--- src/rtl/counter_pkg.sv ---
// Shared definitions for the counter block and its consumers.
//   CounterBw  : default timestamp/counter width, shared with the counter block.
//   clog2      : ceiling log2 usable in constant expressions.
//   fill_width : width of an occupancy counter spanning 0..depth.
package counter_pkg;

  localparam int unsigned CounterBw = 3;

  // Ceiling log2; clog2(1) = 0.
  function automatic int unsigned clog2(input int unsigned value);
    int unsigned res;
    res = 0;
    while ((res < 32) && ((32'd1 << res) < value)) begin
      res++;
    end
    return res;
  endfunction

  // Occupancy counters must hold the value depth itself, hence the extra bit.
  function automatic int unsigned fill_width(input int unsigned depth);
    return clog2(depth) + 1;
  endfunction

endpackage

--- src/rtl/sync_edge_detect.sv ---
// Synchronises an asynchronous level into the clk_i domain and emits a
// single-cycle pulse on each synchronised rising edge.
//   clk_i   : sampling clock
//   rst_i   : asynchronous active-high reset; clears chain and history
//   async_i : asynchronous input level
//   rise_o  : high for one cycle per rising edge of the synchronised level
module sync_edge_detect #(
  parameter int unsigned SYNC_STAGES = 2
) (
  input  logic clk_i,
  input  logic rst_i,
  input  logic async_i,
  output logic rise_o
);

  logic [SYNC_STAGES-1:0] sync_q;
  logic                   hist_q;

  always_ff @(posedge clk_i or posedge rst_i) begin
    if (rst_i) begin
      sync_q <= '0;
      hist_q <= 1'b0;
    end else begin
      sync_q <= {sync_q[SYNC_STAGES-2:0], async_i};
      hist_q <= sync_q[SYNC_STAGES-1];
    end
  end

  // History resets low, so a level held high through reset release yields one pulse.
  assign rise_o = sync_q[SYNC_STAGES-1] & ~hist_q;

endmodule

--- src/rtl/counter_capture_fifo.sv ---
// Timestamps rising edges of an asynchronous event with the free-running
// counter value and buffers them in a first-word-fall-through FIFO.
//   clk_i         : system clock, shared with the counter
//   rst_i         : asynchronous active-high reset
//   counter_val_i : timestamp source (counter output)
//   event_i       : asynchronous event; each rising edge requests a capture
//   ts_data_o     : head-of-FIFO timestamp, 0 when empty
//   ts_valid_o    : head entry valid
//   ts_ready_i    : consumer accepts head entry
//   fill_o        : occupancy 0..DEPTH
//   overflow_o    : sticky, a capture was dropped because the FIFO was full
//   clear_ovf_i   : synchronous clear of overflow_o (a same-edge drop wins)
module counter_capture_fifo
  import counter_pkg::*;
#(
  parameter int unsigned BW          = CounterBw,
  parameter int unsigned DEPTH       = 4,
  parameter int unsigned SYNC_STAGES = 2
) (
  input  logic                          clk_i,
  input  logic                          rst_i,
  input  logic [BW-1:0]                 counter_val_i,
  input  logic                          event_i,
  output logic [BW-1:0]                 ts_data_o,
  output logic                          ts_valid_o,
  input  logic                          ts_ready_i,
  output logic [fill_width(DEPTH)-1:0]  fill_o,
  output logic                          overflow_o,
  input  logic                          clear_ovf_i
);

  localparam int unsigned PtrW  = clog2(DEPTH);
  localparam int unsigned FillW = fill_width(DEPTH);
  localparam logic [FillW-1:0] FillFull = FillW'(DEPTH);

  logic             rise;
  logic [BW-1:0]    mem_q [DEPTH];
  logic [PtrW-1:0]  wr_ptr_q, wr_ptr_d;
  logic [PtrW-1:0]  rd_ptr_q, rd_ptr_d;
  logic [FillW-1:0] fill_q, fill_d;
  logic             ovf_q, ovf_d;
  logic             empty, full, pop, push, drop;

  sync_edge_detect #(
    .SYNC_STAGES (SYNC_STAGES)
  ) u_sync_edge_detect (
    .clk_i   (clk_i),
    .rst_i   (rst_i),
    .async_i (event_i),
    .rise_o  (rise)
  );

  always_comb begin
    empty = (fill_q == '0);
    full  = (fill_q == FillFull);
    pop   = ~empty & ts_ready_i;
    // A pop on the same edge frees the slot, so a full FIFO still accepts the push.
    push  = rise & (~full | pop);
    drop  = rise & full & ~pop;

    wr_ptr_d = wr_ptr_q;
    rd_ptr_d = rd_ptr_q;
    fill_d   = fill_q;
    if (push) wr_ptr_d = wr_ptr_q + PtrW'(1);
    if (pop)  rd_ptr_d = rd_ptr_q + PtrW'(1);
    if (push && !pop) begin
      fill_d = fill_q + FillW'(1);
    end else if (pop && !push) begin
      fill_d = fill_q - FillW'(1);
    end

    ovf_d = ovf_q;
    if (clear_ovf_i) ovf_d = 1'b0;
    if (drop)        ovf_d = 1'b1;
  end

  always_ff @(posedge clk_i or posedge rst_i) begin
    if (rst_i) begin
      wr_ptr_q <= '0;
      rd_ptr_q <= '0;
      fill_q   <= '0;
      ovf_q    <= 1'b0;
    end else begin
      wr_ptr_q <= wr_ptr_d;
      rd_ptr_q <= rd_ptr_d;
      fill_q   <= fill_d;
      ovf_q    <= ovf_d;
    end
  end

  // Storage is deliberately unreset; validity is carried by fill_q alone.
  // With push and pop at full, wr_ptr equals rd_ptr and the popped head is overwritten.
  always_ff @(posedge clk_i) begin
    if (push) begin
      mem_q[wr_ptr_q] <= counter_val_i;
    end
  end

  assign ts_valid_o = ~empty;
  assign ts_data_o  = empty ? '0 : mem_q[rd_ptr_q];
  assign fill_o     = fill_q;
  assign overflow_o = ovf_q;

endmodule
--- config.mk ---
export PLATFORM = ihp-sg13g2
export DESIGN_NAME = counter_capture_fifo
export DESIGN_NICKNAME = d
export VERILOG_FILES = /design/src/rtl/counter_pkg.sv /design/src/rtl/sync_edge_detect.sv /design/src/rtl/counter_capture_fifo.sv
export SDC_FILE = /design/constraint.sdc
export NUM_CORES = 1
export LEC_CHECK = 0
export BUFFER_PORTS_ARGS = -buffer_cell sg13g2_buf_2
export CAP_MARGIN = 20
export CORE_UTILIZATION = 30
export DETAILED_ROUTE_END_ITERATION = 6
export PLACE_DENSITY_LB_ADDON = 0.12
export SLEW_MARGIN = 20
export SYNTH_ARGS = -nofsm -noshare
export SYNTH_HDL_FRONTEND = slang
export SYNTH_HIERARCHICAL = 1
export SYNTH_SLANG_ARGS = --single-unit
--- constraint.sdc ---
create_clock -name clk_i -period 2.9 [get_ports clk_i]
set_input_delay 0.29 -clock clk_i [delete_from_list [all_inputs] [get_ports clk_i]]
set_output_delay 0.29 -clock clk_i [all_outputs]
set_load 0.005 [all_outputs]
==> results of run 1 <==
==> metal layers <==
| metal | vias up | GRT usage [%] | part of all wire, % |
|---|---|---|---|
| Metal1 | 392 | - | - |
| Metal2 | 321 | 8.195 | 50 |
| Metal3 | 0 | 6.269 | 50 |
| Metal4 | 0 | 0 | 0 |
| Metal5 | - | 0 | 0 |
==> stage by stage <==
step / cell area [um^2] / hold WS [ns]
floorplan: 2110 / 0.1836
global placement: 2205 / 0.1863
detailed placement: 2205 / 0.1883
CTS: 2283 / 0.1751
global route: 2283 / 0.1587
finish: 2283 / 0.1843
==> placed cells by master, fill, tap and decap left out <==
master    count
a21oi_1       2
a22oi_1       1
and2_1        1
buf_1         3
buf_2        15
buf_4         5
dfrbpq_1     23
inv_1        10
mux2_1       12
mux4_1        3
nand2_1       4
nand2b_1      3
nand3_1       4
nand3b_1      2
nand4_1       1
nor2_1        2
nor2b_1       4
nor2b_2       1
nor3_1        2
nor3_2        2
nor4_2        2
o21ai_1       6
tiehi        12
xnor2_1       4
xor2_1        1
==> how the worst max path moves through the flow <==
stage	depth (start not counted)	endpoint	startpoint
floorplan	3	ts_data_o[0]	rd_ptr_q[0]
global placement	4	mem_q[0][2]	ts_ready_i
detailed placement	4	ts_valid_o	fill_o[1]
CTS	4	ts_valid_o	fill_o[1]
global route	4	ts_valid_o	fill_o[1]
finish	4	ts_valid_o	fill_o[1]
==> area by class of cell <==
class	count	area (um^2)	area share (%)
Tie cell	12	87.09	3.816
Clock buffer	5	72.58	3.180
Timing Repair Buffer	18	157.9	6.916
Multi-Input combinational cell	57	783.8	34.34
Clock inverter	1	5.443	0.2385
Sequential cell	23	1127	49.36
Inverter	9	48.99	2.146
==> kinds of logic after synthesis <==
family,synth area share (%)
buffers and inverters,5.541
flip-flops,55.50
AND/OR/NAND/NOR,14.57
multiplexers,16.35
other,0.3575
XOR/XNOR,3.575
AO/OA/AOI/OAI,4.109
==> power by group through the flow <==
stage	Sequential [mW]	Combinational [mW]	Clock (mW)
2_1_floorplan	0.634	0.212	0
3_3_place_gp	0.664	0.246	0
3_5_place_dp	0.664	0.242	0
4_1_cts	0.658	0.244	0.142
5_1_grt	0.670	0.267	0.155
6_report	0.657	0.238	0.137
==> state kept, by name (all words and copies together) (netlist names) <==
name	cells
overflow_o	1
u_sync_edge_detect/sync_q	2
fill_o	3
mem_q	12
u_sync_edge_detect/hist_q	1
rd_ptr_q	2
wr_ptr_q	2
==> qor.txt, run 1 <==
Drt total wl: 3089 um
Max Fanout on Critical Path: 7
Power Total: 1.032 mW
Setup violators final: 0
Int Power: 0.8162 mW
RSZ-0062 raised after global routing: false
Ys flop type: dfrbpq_1
Sw power: 0.2155 mW
I/O pin count: 16
Crit path buf inv count: 3
Port bufs: 15
Setup slack, reg-to-reg: 1.82 ns
Max-cap viol count: 0
Min Tclk post-route: 1.312 ns
Metal4 routed WL: 0 um
Synth Instances: 94
Global Route Usage Sum: 3.562%
Fin. max-slew vios: 0
CTS sink cnt: 23
Die W: 117.3 um
Gpl congestion: 0.4663
Cts bufs inserted: 5
Fill cells: 424
Initial core utilization: 31.34%
Worst rel slew slack: 88.87%
Nets: 134
Sw Ratio: 20.88%
Die height: 117.3 um
Final Skew: 0.004258 ns
DR vias/cell: 5.704
Synth-to-layout area growth: 12.42%
First-pass detailed-route iteration total: 2
Min-delay src: event_i
Slowest CP cell: nor3_1
Worst Max-Slew Pin Slew: 0.2790 ns
Via count: 713
Yosys top cell area share: 55.50%
Setup TNS: 0 ns
Area contributors post-synth: dfrbpq_1 55%, mux2_1 11%, mux4_1 5.6%, xnor2_1 2.9%, o21ai_1 2.7%
Antenna viol nets, final: 0
Clock root buffer: buf_4
Hold Violations, Final: 0
Flop pwr share: 63.6%
Core Footprint: 6477 um^2
Wl on Metal2: 1531 um
Crit Path Category: reg2out
WL/cell: 24.71 um
Max-fanout violation count: 0
Final std cells w/o fill: 125
Avg Synthesized Cell Area: 21.60 um^2
CP Data Required Time: 2.61 ns
Hold EP: u_sync_edge_detect/sync_q[0]
Diode count: 0
Hold depth: 1
Critical Path Start Type: register
Tapcell Cnt: 0
Post-Syn Area: 2030 um^2
Max Fclk: 0.7625 GHz
Hold buffers post-CTS: 0
H-tree levels: 2
Clock Tree Buf Depth: 2
Worst Hold Class: in2reg
Reg2reg path depth: 6
Initial antenna violation count: 0
YS warnings: 4
Post-CTS Resized: 0
Area leader, netlist: dfrbpq_1
Global-route wire length before repair: 5155 um
Drc violations: 0
Clk Latency, worst-skew pair: 0.19 ns
Metal3 WL: 1558 um
Worst setup margin: 1.588 ns
Worst path cell trace: buf_1 > nor3_1 > inv_1 > buf_2
CP max stage delay: 0.25 ns
Final core utilization: 35.24%
Share of cells above drive strength 1: 20.00%
Clk pin slew, worst setup/hold paths: 0.05 ns
Crit Reg-Reg Startpoint: u_sync_edge_detect/sync_q[1]
Place WS: 1.808 ns
Clock power frac: 13.2%
Arr. time, crit path: 1.02 ns
Dpl cells: 119
Register area share after synthesis: 55.50%
Number of global-route vias before repair: 814
Crit share post-route: 45.23%
Worst setup EP type: output pin
Initial DRC count: 81
CP top delay family: buffers and inverters
Die area: 13750 um^2
Combinational share of power: 23.1%
PwrDens: 452.1 nW/um^2
Seq cells post-synth: 23
CTS tree: built
Status: completed
Cell variety after synth: 25
Most frequent cell after synthesis: dfrbpq_1
Pin count of the biggest net entering global routing: 9
Dpl hpwl: 2372 um
Worst vdd ir: 0.001867 V
Synth cell count leaders: 23 x dfrbpq_1, 12 x mux2_1, 9 x inv_1, 6 x o21ai_1
Post-CTS setup buffer count: 0
Std-Cell Rows: 21
Pleak: 270.2 nW
Gr ovfl total: 0
Worst R2R End: fill_o[2]
Power figures use the tool's default switching activity.
==> run 2, diff against run 1 <==
- clock period: 2.9 -> 1.05 ns (I/O delays scaled with it)
==> run 2 against run 1 <==
Net effect: sequential power rose to 2.8 times the previous value; clock skew rose by 0.00090 ns; clock power rose to 2.7 times the previous value; critical endpoint is now mem_q[2][0]; largest cell class unchanged; largest power group unchanged.
==> qor.txt, run 2 (same netlist as run 1, synthesis figures left out) <==
Gr ovfl total: 0
Metal2 Use GR: 7.988%
Most frequent cells in the layout: 21 x dfrbpq_1, 18 x buf_2, 12 x mux2_1, 12 x tiehi, 10 x inv_1
Status: completed
Initial core utilization: 31.34%
Worst Max-Slew Pin Slew: 0.2587 ns
Setup slack, reg-to-reg: 0.09 ns
GR peak layer: Metal2
DR vias/cell: 5.538
Port bufs: 15
Antenna viol nets, final: 0
Cts bufs inserted: 5
Share of cells above drive strength 1: 25.00%
Max-fanout violation count: 0
Worst setup EP type: register
Clk pin slew, worst setup/hold paths: 0.05 ns
CTS sink cnt: 23
Die area: 13750 um^2
Worst Hold Class: in2reg
Min Tclk post-route: 0.9604 ns
Critical Path Start Type: register
Critical Path Sink: mem_q[2][0]
CP Data Required Time: 1.13 ns
Flop pwr share: 63.3%
Max FFs per register: 12
Tapcell Cnt: 0
Clock Tree Buf Depth: 2
Worst rel slew slack: 89.68%
Commonest non-fill, non-tap cell in the layout: dfrbpq_1
CTS tree: built
Largest reg by FF count: mem_q
I/O pin count: 16
Sw Ratio: 20.53%
Die height: 117.3 um
Crit share post-route: 91.47%
Final core utilization: 36.64%
Pleak: 266.7 nW
Fin. max-slew vios: 0
Metal3 usage: 6.347%
Hold Violations, Final: 0
Max Fclk: 1.041 GHz
Reg2reg path depth: 5
Core Footprint: 6477 um^2
Max Fanout on Critical Path: 4
Synth-to-layout area growth: 16.89%
Die W: 117.3 um
Number of global-route vias before repair: 816
Int Power: 2.292 mW
Setup violators final: 0
GR Layer Usage Metal4: 0%
Std-Cell Rows: 21
Arr. time, crit path: 1.04 ns
Design area: 2373 um^2
RSZ-0062 raised after global routing: true
Worst vdd ir: 0.004280 V
Via count: 731
Clock power frac: 12.8%
Worst Setup SP: fill_o[2]
Combinational share of power: 23.9%
Nets: 141
Global Route Usage Sum: 3.540%
Initial antenna violation count: 0
Dpl cell area: 2234 um^2
Max-cap viol count: 0
Pin count of the biggest net entering global routing: 9
Sw power: 0.5921 mW
Initial DRC count: 34
Drt total wl: 3197 um
Power Total: 2.884 mW
Crit Reg-Reg Startpoint: fill_o[2]
Clk Latency, worst-skew pair: 0.19 ns
PwrDens: 1215 nW/um^2
Clock root buffer: buf_4
First-pass detailed-route iteration total: 4
WL/cell: 24.22 um
Global-route wire length before repair: 5205 um
Setup TNS: 0 ns
Drc violations: 0
Worst R2R End: mem_q[2][0]
Dpl hpwl: 2436 um
Hold Worst Slack: 0.1275 ns
Diode count: 0
Gpl congestion: 0.4674
H-tree levels: 2
Final Skew: 0.005162 ns
Crit Path Category: reg2reg
## run 2: changes by cell type in the layout (fill, tap and decap cells not counted)
| cell | delta |
|---|---|
| dfrbpq_2 | +2 |
| buf_2 | +3 |
| dfrbpq_1 | -2 |
| nor3_1 | -1 |
| dlygate4sd3_1 | +1 |
| nor3_2 | +1 |
| buf_4 | +2 |
| buf_1 | +1 |
## run 2: power groups by stage
stage	Sequential, mW	Clock [mW]	Combinational (mW)
global placement	1.84	0	0.671
finish	1.82	0.369	0.691
global route	1.86	0.421	0.770
CTS	1.83	0.387	0.693
floorplan	1.75	0	0.585
detailed placement	1.84	0	0.673
## run 2: final cells by class
cell class	instances	area, um^2
Clock buffer	5	72.58
Clock inverter	1	5.443
Fill cell	413	4104
Inverter	9	48.99
Multi-Input combinational cell	57	791.1
Sequential cell	23	1130
Tie cell	12	87.09
Timing Repair Buffer	25	237.7
## run 2: how the worst min path moves through the flow
stage                                      start                           end  slack, ns  depth (start not counted)
floorplan                                event_i  u_sync_edge_detect/sync_q[0]       0.14                          0
global placement    u_sync_edge_detect/sync_q[0]  u_sync_edge_detect/sync_q[1]       0.19                          0
detailed placement  u_sync_edge_detect/sync_q[0]  u_sync_edge_detect/sync_q[1]       0.19                          0
CTS                             counter_val_i[2]                   mem_q[3][2]       0.12                          2
global route                    counter_val_i[2]                   mem_q[3][2]       0.12                          2
finish                          counter_val_i[2]                   mem_q[3][2]       0.13                          2
## run 2: layer usage
layer | vias to the layer above | wire length, um
Metal2 | 320 | 1607
Metal3 | 0 | 1590
Metal4 | 0 | 0
Metal5 | - | 0
Metal1 | 411 | -
## run 2: through the flow
stage | instances | setup WS, ns
floorplan | 105 | 0.1460
global placement | 123 | 0.04422
detailed placement | 123 | 0.08209
CTS | 130 | 0.02729
global route | 132 | -0.03313
finish | 132 | 0.08961
## run 2: worst max-delay path, cell delays in order (launching register included)
cell and delay, ns:
dfrbpq_1 0.20, inv_1 0.06, nor4_2 0.26, nor4_2 0.09
buf_2 0.10, mux2_1 0.13
## run 2: timing repair
action                                  4_1_cts  5_1_grt
hold buffers                                  1        0
setup buffers                                 0        2
endpoints found under the setup margin        3       11
hold endpoints to repair                      1        0
pin swaps                                     0        1
resized for setup                             5        4
